[src/rtl/gmii_tx_framer.sv]
// GMII transmit framer: buffers AGMII frame bytes in a small FIFO, prepends
// preamble and SFD, enforces the inter-packet gap, and flags FIFO faults.
module gmii_tx_framer #(
  parameter int unsigned AW      = 4,
  parameter int unsigned PRE_LEN = 7,
  parameter int unsigned IFG     = 12
) (
  input  logic        clk,
  input  logic        rst_n,
  input  logic [7:0]  agmii_in,
  input  logic        agmii_in_s,
  output logic [7:0]  TXD,
  output logic        TX_EN,
  output logic        TX_ER,
  output logic        busy,
  output logic        overflow,
  output logic        underflow,
  output logic [15:0] frame_count
);

  localparam int unsigned DEPTH = 1 << AW;

  typedef enum logic [2:0] {StIdle, StPre, StSfd, StData, StGap} state_t;

  logic [7:0]    d_r;
  logic          s_r;
  logic [8:0]    mem [DEPTH];
  logic [8:0]    wr_data;
  logic [8:0]    head;
  logic [AW-1:0] wr_ptr;
  logic [AW-1:0] rd_ptr;
  logic [AW:0]   count;
  logic          empty;
  logic          full;
  logic          rd_en;
  logic          wr_en;
  state_t        state;
  logic [7:0]    cnt;

  // The byte in d_r is the last of its frame when the strobe has just dropped.
  assign wr_data = {~agmii_in_s, d_r};
  assign empty   = (count == '0);
  assign full    = count[AW];
  assign head    = mem[rd_ptr];
  assign rd_en   = (state == StData) && !empty;
  // A pop in the same cycle frees a slot, so a write on full still lands.
  assign wr_en   = s_r && (!full || rd_en);
  assign busy    = (state != StIdle) || !empty;

  // Input register stage for the engine byte and strobe.
  always_ff @(posedge clk or negedge rst_n) begin
    if (!rst_n) begin
      d_r <= 8'h00;
      s_r <= 1'b0;
    end else begin
      d_r <= agmii_in;
      s_r <= agmii_in_s;
    end
  end

  // FIFO storage; contents need no reset because occupancy gates every read.
  always_ff @(posedge clk) begin
    if (wr_en) mem[wr_ptr] <= wr_data;
  end

  // FIFO pointers, occupancy and sticky overflow flag.
  always_ff @(posedge clk or negedge rst_n) begin
    if (!rst_n) begin
      wr_ptr   <= '0;
      rd_ptr   <= '0;
      count    <= '0;
      overflow <= 1'b0;
    end else begin
      if (wr_en) wr_ptr <= wr_ptr + 1'b1;
      if (rd_en) rd_ptr <= rd_ptr + 1'b1;
      count <= count + (AW+1)'(wr_en) - (AW+1)'(rd_en);
      if (s_r && full && !rd_en) overflow <= 1'b1;
    end
  end

  // Framing FSM; pin outputs are registered from the current state, so the
  // pins trail the state by one cycle. GAP holds IFG-1 state cycles because
  // the following IDLE cycle also drives TX_EN low.
  always_ff @(posedge clk or negedge rst_n) begin
    if (!rst_n) begin
      state       <= StIdle;
      cnt         <= 8'h00;
      TXD         <= 8'h00;
      TX_EN       <= 1'b0;
      TX_ER       <= 1'b0;
      underflow   <= 1'b0;
      frame_count <= 16'h0000;
    end else begin
      unique case (state)
        StIdle: begin
          TX_EN <= 1'b0;
          TX_ER <= 1'b0;
          TXD   <= 8'h00;
          if (!empty) begin
            state <= StPre;
            cnt   <= 8'h00;
          end
        end
        StPre: begin
          TX_EN <= 1'b1;
          TX_ER <= 1'b0;
          TXD   <= 8'h55;
          if (cnt == 8'(PRE_LEN - 1)) state <= StSfd;
          else                        cnt   <= cnt + 8'h01;
        end
        StSfd: begin
          TX_EN <= 1'b1;
          TX_ER <= 1'b0;
          TXD   <= 8'hD5;
          state <= StData;
        end
        StData: begin
          TX_EN <= 1'b1;
          cnt   <= 8'h00;
          if (!empty) begin
            TX_ER <= 1'b0;
            TXD   <= head[7:0];
            if (head[8]) begin
              state       <= StGap;
              frame_count <= frame_count + 16'h0001;
            end
          end else begin
            // Starved mid-frame: signal an error cycle and close the frame.
            TX_ER     <= 1'b1;
            TXD       <= 8'h00;
            underflow <= 1'b1;
            state     <= StGap;
          end
        end
        StGap: begin
          TX_EN <= 1'b0;
          TX_ER <= 1'b0;
          TXD   <= 8'h00;
          if (cnt == 8'(IFG - 2)) state <= StIdle;
          else                    cnt   <= cnt + 8'h01;
        end
        default: state <= StIdle;
      endcase
    end
  end

endmodule

[config.mk]
export PLATFORM = asap7
export DESIGN_NAME = gmii_tx_framer
export DESIGN_NICKNAME = d
export VERILOG_FILES = /design/src/rtl/gmii_tx_framer.sv
export SDC_FILE = /design/constraint.sdc
export NUM_CORES = 1
export LEC_CHECK = 0
export ABC_AREA = 1
export BUFFER_PORTS_ARGS = -buffer_cell BUFx2_ASAP7_75t_R
export CAP_MARGIN = 10
export CORE_ASPECT_RATIO = 2
export CORE_MARGIN = 1
export CORE_UTILIZATION = 50
export CORNER = BC
export DETAILED_ROUTE_END_ITERATION = 8
export PLACE_DENSITY = 0.69
export SLEW_MARGIN = 10
export SYNTH_ARGS = -nofsm -noshare
export SYNTH_HDL_FRONTEND = slang
export SYNTH_SLANG_ARGS = --single-unit
[constraint.sdc]
# times in ps, capacitances in fF
create_clock -name clk -period 280 [get_ports clk]
set_input_delay 28 -clock clk [delete_from_list [all_inputs] [get_ports clk]]
set_output_delay 28 -clock clk [all_outputs]
set_load 10 [all_outputs]
==> out/summary.txt, run 1 <==
Initial Utilization = 0.507
Root Buffer = BUFx8
Post-Syn Area = 153 um2
Startpoint Class = register
via/cell ratio = 6.78
xor and xnor fraction of the mapped netlist area = 0.0314
R2R depth = 8
RSZ-0062 raised after global routing = no
Leak = 90.4 nW
Hold Slack = 5.68 ps
first-pass GRT wire length = 4.67 mm
relative slew slack = 0.664
# Max-Cap Violations = 0
Top-Level Pins = 40
global-route track usage on M3 = 0.234
adder-cell share of the synthesized area = 0.00133
M3 wire len = 1.72 mm
synth warn = 1
wire length on M4 = 141 um
cell row count = 91
CP max stage delay = 53 ps
final core occ = 0.551
Tcrit/Tclk final = 0.923
cells along the critical path = AND2x2 > NAND2x1 > NOR2x1 > NAND2x1 > BUFx2
VDD IR-drop max = 0.0103 V
share of layout cells above drive strength 1 = 0.265
commonest non-fill, non-tap cells in the layout = 192 x NAND2x1, 144 x DFFHQNx1, 124 x OA21x2, 116 x AO21x1, 82 x INVx1
total power per unit cell area = 36600 nW/um2
kind of critical path = reg2out
fin crit period = 259 ps
Die Height = 26.8 um
routability cong. = 0.585
Slowest cell on crit path = DFFASRHQNx1
PortBufs = 39
simple-gate share of the synthesized area = 0.209
ys async rst share = 0.298
Mapped Avg Cell Area = 0.139 um2
First-pass DRT Iterations = 3
WL/cell = 2.11 um
delay-heaviest family, CP = simple AND/OR/NAND/NOR gates
GRT busiest layer = M3
main combinational cell family by area after synthesis = compound AO/OA/AOI/OAI gates
# DRC = 0
FF+latch count, synth = 205
Crit. End Element = output port
status = complete, no violations
Reg clk slew, reported paths = 15 ps
worst min path class = in2reg
Crit Path Max Fanout = 4
register area share after synthesis = 0.424
worst path buffer plus inverter count = 1
CTS buffer count = 12
main flop type after synthesis = DFFHQNx1
Max clock buf depth = 3
ant diodes = 0
hpwl dp = 2.08 mm
M2 Track Usage GR = 0.185
critical path depth in cells = 5
Post-CTS Setup Repair Bufs = 0
TritonCTS clock tree = built
total gr overflow = 0
Final setup viols = 0
worst endpoint required time = 252 ps
crit-path most repeated cell = NAND2x1
H-tree levels = 1
arrival time worst endpoint = 231 ps
DRT antenna net count = 0
Max Freq = 3.87 GHz
via count = 9465
Synth Instances = 1102
largest net degree at the start of global routing = 64
Iteration-0 DRC Markers = 145
area delta synth->final = 8.72%
Hold Path Depth = 2
vias in the first global route = 8904
die area = 385 um2
Clock Latency Late Sink = 63 ps
fin. max-slew vios = 0
Yosys cell types = 37
Die Wd = 14.4 um
all-layer global routing usage = 0.0943
Final Hold Viols = 0
Nets = 1219
WL M2 = 1.02 mm
placeable core area = 303 um2
Worst Tran Pin Value = 107 ps
Compound-Gate Fraction of Synth Area = 0.264
M4 usage in global routing = 0.0111
Final Skew = 6.80 ps
most common cell after layout, fill and taps aside = NAND2x1
clock sinks = 205
Final TNS setup = 0 ps
WL final = 2.94 mm
-- where the power goes --
group	switching (W)	internal (W)	total (W)
combinational	0.00165	0.00135	0.00300
sequential	0.000406	0.00188	0.00228
clock	0.000399	0.000424	0.000823
-- routing by layer --
layer	up-vias	part of all wire
M7	-	0
M6	0	0
M5	0	0.020
M4	37	0.048
M3	304	0.59
M2	5382	0.35
M1	3742	-
-- sequential cells by signal, indices dropped and copies added (netlist names) --
register / cells
count: 5
wr_ptr: 4
TXD: 8
rd_ptr: 4
TX_EN: 1
overflow: 1
s_r: 1
TX_ER: 1
mem: 144
d_r: 8
cnt: 8
underflow: 1
frame_count: 16
state: 3
-- stage by stage --
| step | total power, W | cell area, um2 | setup slack, ps | cells |
|---|---|---|---|---|
| after floorplan | 0.00503 | 156 | 34.4 | 1162 |
| after global placement | 0.00530 | 159 | 34.6 | 1338 |
| after detailed placement | 0.00532 | 159 | 31.7 | 1338 |
| after CTS | 0.00613 | 167 | 21.0 | 1395 |
| after global routing | 0.00631 | 167 | 13.3 | 1395 |
| final | 0.00611 | 167 | 21.4 | 1395 |
-- worst paths after layout --
kind,start,end,slack [ps]
worst max-delay path,count[2],busy,21
worst min-delay path,agmii_in_s,s_r,6
worst max register to register,state[2],count[4],28
worst min register to register,mem[15][5],mem[15][5],35
max in group asynchronous,rst_n,count[2],219
min in group asynchronous,rst_n,count[3],6
-- cells in the mapped netlist, types with 17 or more instances --
| cell type | count | area, um2 |
|---|---|---|
| DFFASRHQNx1 | 61 | 23.1 |
| NAND2x1 | 192 | 16.8 |
| XOR2x2 | 29 | 4.65 |
| AOI21x1 | 65 | 7.58 |
| OA21x2 | 124 | 12.7 |
| BUFx2 | 36 | 2.62 |
| INVx1 | 82 | 3.59 |
| OAI21x1 | 77 | 8.98 |
| DFFHQNx1 | 144 | 42.0 |
| AO21x1 | 116 | 10.1 |
| NAND2x2 | 23 | 3.35 |
| AND2x2 | 17 | 1.49 |
| NOR2x1 | 57 | 4.99 |
-- worst reg2reg max path: stages, from the launching register on --
cell and delay, ps:
DFFASRHQNx1 67, NAND3x2 28, AOI21x1 31, XOR2x2 32
NOR2x1 11, FAx1 21, INVx1 14, AND3x1 19
OA22x2 17
-- layout make-up --
class / instances / area [um2]
fillers: 1633 / 136
multi-input cells: 747 / 77.6
flip-flops and latches: 205 / 65.1
repair buffers: 93 / 7.38
well taps: 182 / 5.31
clock buffers: 18 / 4.24
inverters: 87 / 3.98
tie cells: 61 / 2.67
clock inverters: 2 / 0.481
-- cell families (layout without fill, tap and decap cells) --
family	after synthesis	after routing
fa+ha+maj	1	1
flops	205	205
other cells	1	61
compound gates	390	390
buf+inv	149	200
simple gates	326	326
xor+xnor	30	30
-- repair_timing --
item                                   4_1_cts  5_1_grt
resized for setup                            0        0
hold buffers                                37        0
endpoints found under the hold margin       40        0
(Power assumes the default switching activity.)
==> run 2, diff against run 1 <==
--- a/config.mk
+++ b/config.mk
@@ -14,6 +14,7 @@
 export CORNER = BC
 export DETAILED_ROUTE_END_ITERATION = 8
 export PLACE_DENSITY = 0.69
+export RECOVER_POWER = 100
 export SLEW_MARGIN = 10
 export SYNTH_ARGS = -nofsm -noshare
 export SYNTH_HDL_FRONTEND = slang
==> out/summary.txt, run 2 (synthesized netlist as in run 1, its figures left out) <==
status = complete, no violations
Slowest cell on crit path = DFFASRHQNx1
WL final = 2.95 mm
via/cell ratio = 6.76
Top-Level Pins = 40
fin crit period = 265 ps
share of layout cells above drive strength 1 = 0.260
Worst Tran Pin Value = 129 ps
Crit. End Element = register
# Max-Cap Violations = 0
WL/cell = 2.11 um
kind of critical path = reg2reg
CP max stage delay = 59 ps
M3 wire len = 1.72 mm
total power per unit cell area = 36600 nW/um2
cell row count = 91
Reg clk slew, reported paths = 15 ps
Die Wd = 14.4 um
ant diodes = 0
most common cell after layout, fill and taps aside = NAND2x1
Max clock buf depth = 3
Biggest register = mem
commonest non-fill, non-tap cells in the layout = 194 x NAND2x1, 144 x DFFHQNx1, 124 x OA21x2, 116 x AO21x1, 84 x BUFx2
Final setup viols = 0
wire length on M4 = 153 um
area delta synth->final = 8.23%
relative slew slack = 0.597
worst endpoint required time = 330 ps
Reg-to-Reg End = mem[4][4]
post-cts sizing count = 0
max reg flops = 144
CTS Hold Bufs = 37
total gr overflow = 0
fin. max-slew vios = 0
CTS buffer count = 12
Die Height = 26.8 um
FILL cells = 1644
vias in the first global route = 8904
hpwl dp = 2.08 mm
placeable core area = 303 um2
DRT antenna net count = 0
die area = 385 um2
RR Startpoint = state[0]
first-pass GRT wire length = 4.67 mm
# DRC = 0
arrival time worst endpoint = 316 ps
Iteration-0 DRC Markers = 136
Final Skew = 6.77 ps
R2R depth = 7
worst min path class = in2async
Crit Path Max Fanout = 17
R2R Setup Slk = 15 ps
Max Freq = 3.77 GHz
Root Buffer = BUFx8
all-layer global routing usage = 0.0943
Clock Latency Late Sink = 63 ps
routability cong. = 0.585
Nets = 1219
worst path buffer plus inverter count = 1
cells along the critical path = INVx4 > NAND3x1 > AOI21x1 > AND3x1 > NAND2x2 > NAND2x1 > OA21x2
First-pass DRT Iterations = 4
Startpoint Class = register
RSZ-0062 raised after global routing = no
Final TNS setup = 0 ps
Post-CTS Setup Repair Bufs = 0
delay-heaviest family, CP = simple AND/OR/NAND/NOR gates
Initial Utilization = 0.507
via count = 9436
clock sinks = 205
Leak = 89.5 nW
PortBufs = 39
Tcrit/Tclk final = 0.948
WL M2 = 1.01 mm
total power draw = 0.00608 W
H-tree levels = 1
TritonCTS clock tree = built
Final Hold Viols = 0
largest net degree at the start of global routing = 64
biggest regs = mem (144), frame_count (16)
VDD IR-drop max = 0.0102 V
run 2: cell types whose count changed in the layout (fill, tap and decap cells not counted), moves of 2 or more:
cell,change
BUFx3,-2
BUFx6f,-3
NAND2x2,-2
BUFx2,+5
NAND2x1,+2
run 2: tightest hold or removal path: cells and delay by family:
| kind | cells | cell delay, ps |
|---|---|---|
| buf+inv | 4 | 54 |
run 2: stage by stage:
| stage | utilization | worst slack (ps) | instance area (um2) | std cells | hold WS [ps] |
|---|---|---|---|---|---|
| 6_report | 0.549 | 14.6 | 166 | 1395 | 5.17 |
| 5_1_grt | 0.549 | 6.95 | 166 | 1395 | 3.12 |
| 4_1_cts | 0.551 | 21.0 | 167 | 1395 | 4.47 |
| 3_5_place_dp | 0.527 | 31.7 | 159 | 1338 | 29.1 |
| 3_3_place_gp | 0.527 | 34.6 | 159 | 1338 | 29.1 |
| 2_1_floorplan | - | 34.4 | 156 | 1162 | 11.1 |
run 2: metal layers:
metal	part of all wire	track usage	vias up
M1	-	-	3743
M2	0.34	0.185	5339
M3	0.58	0.234	319
M4	0.052	0.0111	35
M5	0.020	0.0188	0
M6	0	0	0
M7	0	0	-
run 2: layout make-up:
type | count | area [um2] | share of cell area
well taps | 182 | 5.31 | 0.0320
clock buffers | 18 | 4.24 | 0.0256
inverters | 87 | 3.97 | 0.0239
flip-flops and latches | 205 | 65.1 | 0.392
repair buffers | 93 | 7.13 | 0.0429
clock inverters | 2 | 0.481 | 0.00290
tie cells | 61 | 2.67 | 0.0161
multi-input cells | 747 | 77.1 | 0.465
run 2: worst max-delay path by stage:
stage,from,end,cells past startpoint
after floorplan,state[0],count[4],9
after global placement,state[2],count[4],8
after detailed placement,state[2],count[4],8
after CTS,count[2],busy,5
after global routing,state[2],mem[13][3],5
final,state[0],mem[4][4],7
run 2: where the power goes:
part	switching (W)	total (W)	internal (W)
combinational	0.00164	0.00298	0.00134
sequential	0.000403	0.00228	0.00188
clock	0.000400	0.000824	0.000424
total	0.00244	0.00608	0.00364
==> run 3, diff against run 2 <==
--- a/config.mk
+++ b/config.mk
@@ -10,11 +10,11 @@
 export CAP_MARGIN = 10
 export CORE_ASPECT_RATIO = 2
 export CORE_MARGIN = 1
-export CORE_UTILIZATION = 50
+export CORE_UTILIZATION = 62
 export CORNER = BC
 export DETAILED_ROUTE_END_ITERATION = 8
-export PLACE_DENSITY = 0.69
-export RECOVER_POWER = 100
+export PLACE_DENSITY = 0.82
+export RECOVER_POWER = 25
 export SLEW_MARGIN = 10
 export SYNTH_ARGS = -nofsm -noshare
 export SYNTH_HDL_FRONTEND = slang
==> out/summary.txt, run 3 (synthesized netlist as in run 1, its figures left out) <==
# Max-Cap Violations = 0
first-pass GRT wire length = 4.43 mm
R2R Setup Slk = 20 ps
kind of critical path = reg2reg
Top-Level Pins = 40
top sig layer = M5
worst min path class = in2reg
Startpoint Class = register
worst hold start = agmii_in[0]
WL final = 2.76 mm
Reg-to-Reg End = count[4]
PortBufs = 39
Nets = 1213
Initial Utilization = 0.626
# DRC = 0
Crit Path Max Fanout = 5
relative slew slack = 0.662
via count = 9647
vias in the first global route = 8854
total gr overflow = 0
cells along the critical path = INVx4 > AND3x1 > OAI21x1 > XOR2x2 > NOR2x1 > FAx1 > INVx1 > AND3x1 > OA22x2
most common cell after layout, fill and taps aside = NAND2x1
crit-path most repeated cell = AND3x1
RSZ-0062 raised after global routing = no
M3 wire len = 1.55 mm
ant diodes = 0
TritonCTS clock tree = built
Die Height = 24.2 um
Final Skew = 6.85 ps
arrival time worst endpoint = 304 ps
largest net degree at the start of global routing = 44
Slowest cell on crit path = DFFASRHQNx1
Final TNS setup = 0 ps
status = complete, no violations
wire length on M4 = 175 um
routability cong. = 0.537
fin crit period = 260 ps
WL M2 = 993 um
Tcrit/Tclk final = 0.930
Max Freq = 3.84 GHz
fin. max-slew vios = 0
all-layer global routing usage = 0.105
DRT antenna net count = 0
clock sinks = 205
pre-CTS setup slack = 32.3 ps
Hold Path Depth = 4
max reg flops = 144
Biggest register = mem
Final setup viols = 0
biggest regs = mem (144), frame_count (16)
Worst Slack Setup Final = 19.6 ps
placeable core area = 245 um2
Hold Path Sink = d_r[0]
Hold Slack = 2.50 ps
post-cts sizing count = 0
cell row count = 82
VDD IR-drop max = 0.0281 V
area delta synth->final = 7.67%
First-pass DRT Iterations = 3
Worst Tran Pin Value = 108 ps
worst endpoint required time = 324 ps
Max clock buf depth = 3
CP max stage delay = 60 ps
hpwl dp = 1.89 mm
Leak = 89.5 nW
H-tree levels = 1
Critical Path Source = state[0]
Crit. End Element = register
R2R depth = 9
Root Buffer = BUFx8
share of layout cells above drive strength 1 = 0.260
Reg clk slew, reported paths = 17 ps
commonest non-fill, non-tap cells in the layout = 192 x NAND2x1, 144 x DFFHQNx1, 124 x OA21x2, 116 x AO21x1, 82 x INVx1
Iteration-0 DRC Markers = 169
die area = 318 um2
total power per unit cell area = 36600 nW/um2
Final Hold Viols = 0
WL/cell = 2.02 um
CTS buffer count = 11
RR Startpoint = state[0]
Die Wd = 13.1 um
Clock Latency Late Sink = 61 ps
via/cell ratio = 7.05
## run 3: metal layers
| layer | GRT usage | vias to the layer above |
|---|---|---|
| M7 | 0 | - |
| M6 | 0 | 0 |
| M5 | 0.0161 | 0 |
| M4 | 0.0109 | 38 |
| M3 | 0.242 | 448 |
| M2 | 0.232 | 5433 |
| M1 | - | 3728 |
## run 3: critical path, delay by kind of cell (launching register included)
kind	cells	cell delay, ps
xor+xnor	1	30
simple gates	3	60
fa+ha+maj	1	22
flops	1	60
buf+inv	2	30
compound gates	2	41
## run 3: how the worst max path moves through the flow
stage	to	slack, ps	cells past startpoint
after floorplan	count[4]	34	9
after global placement	count[4]	36	9
after detailed placement	count[4]	32	9
after CTS	busy	20	5
after global routing	busy	14	5
final	count[4]	20	9
## run 3: layout make-up
type                            count  area (um2)
Fill cell                        1242        79.9
Clock inverter                      4       0.539
Multi-Input combinational cell    747        77.6
Tie cell                           61        2.67
Sequential cell                   205        65.1
Inverter                           87        3.98
Clock buffer                       13        3.60
Tap cell                          164        4.78
Timing Repair Buffer               88        6.88
## run 3: what timing repair did
item                                   CTS  global route
setup buffers                            0             0
endpoints found under the hold margin   28             3
hold buffers                            28             3
## run 3: power breakdown
group / internal [W] / total, W / switching, W
Combinational: 0.00136 / 0.00302 / 0.00166
Clock: 0.000373 / 0.000752 / 0.000378
Sequential: 0.00188 / 0.00228 / 0.000404
Total: 0.00361 / 0.00605 / 0.00244
## run 3: metrics by stage
stage          std cells  total power, W  utilization  area [um2]
3_3_place_gp        1321         0.00527        0.648         159
4_1_cts             1366         0.00606        0.673         165
6_report            1369         0.00605        0.674         165
2_1_floorplan       1162         0.00503            -         156
3_5_place_dp        1321         0.00531        0.648         159
5_1_grt             1369         0.00623        0.674         165
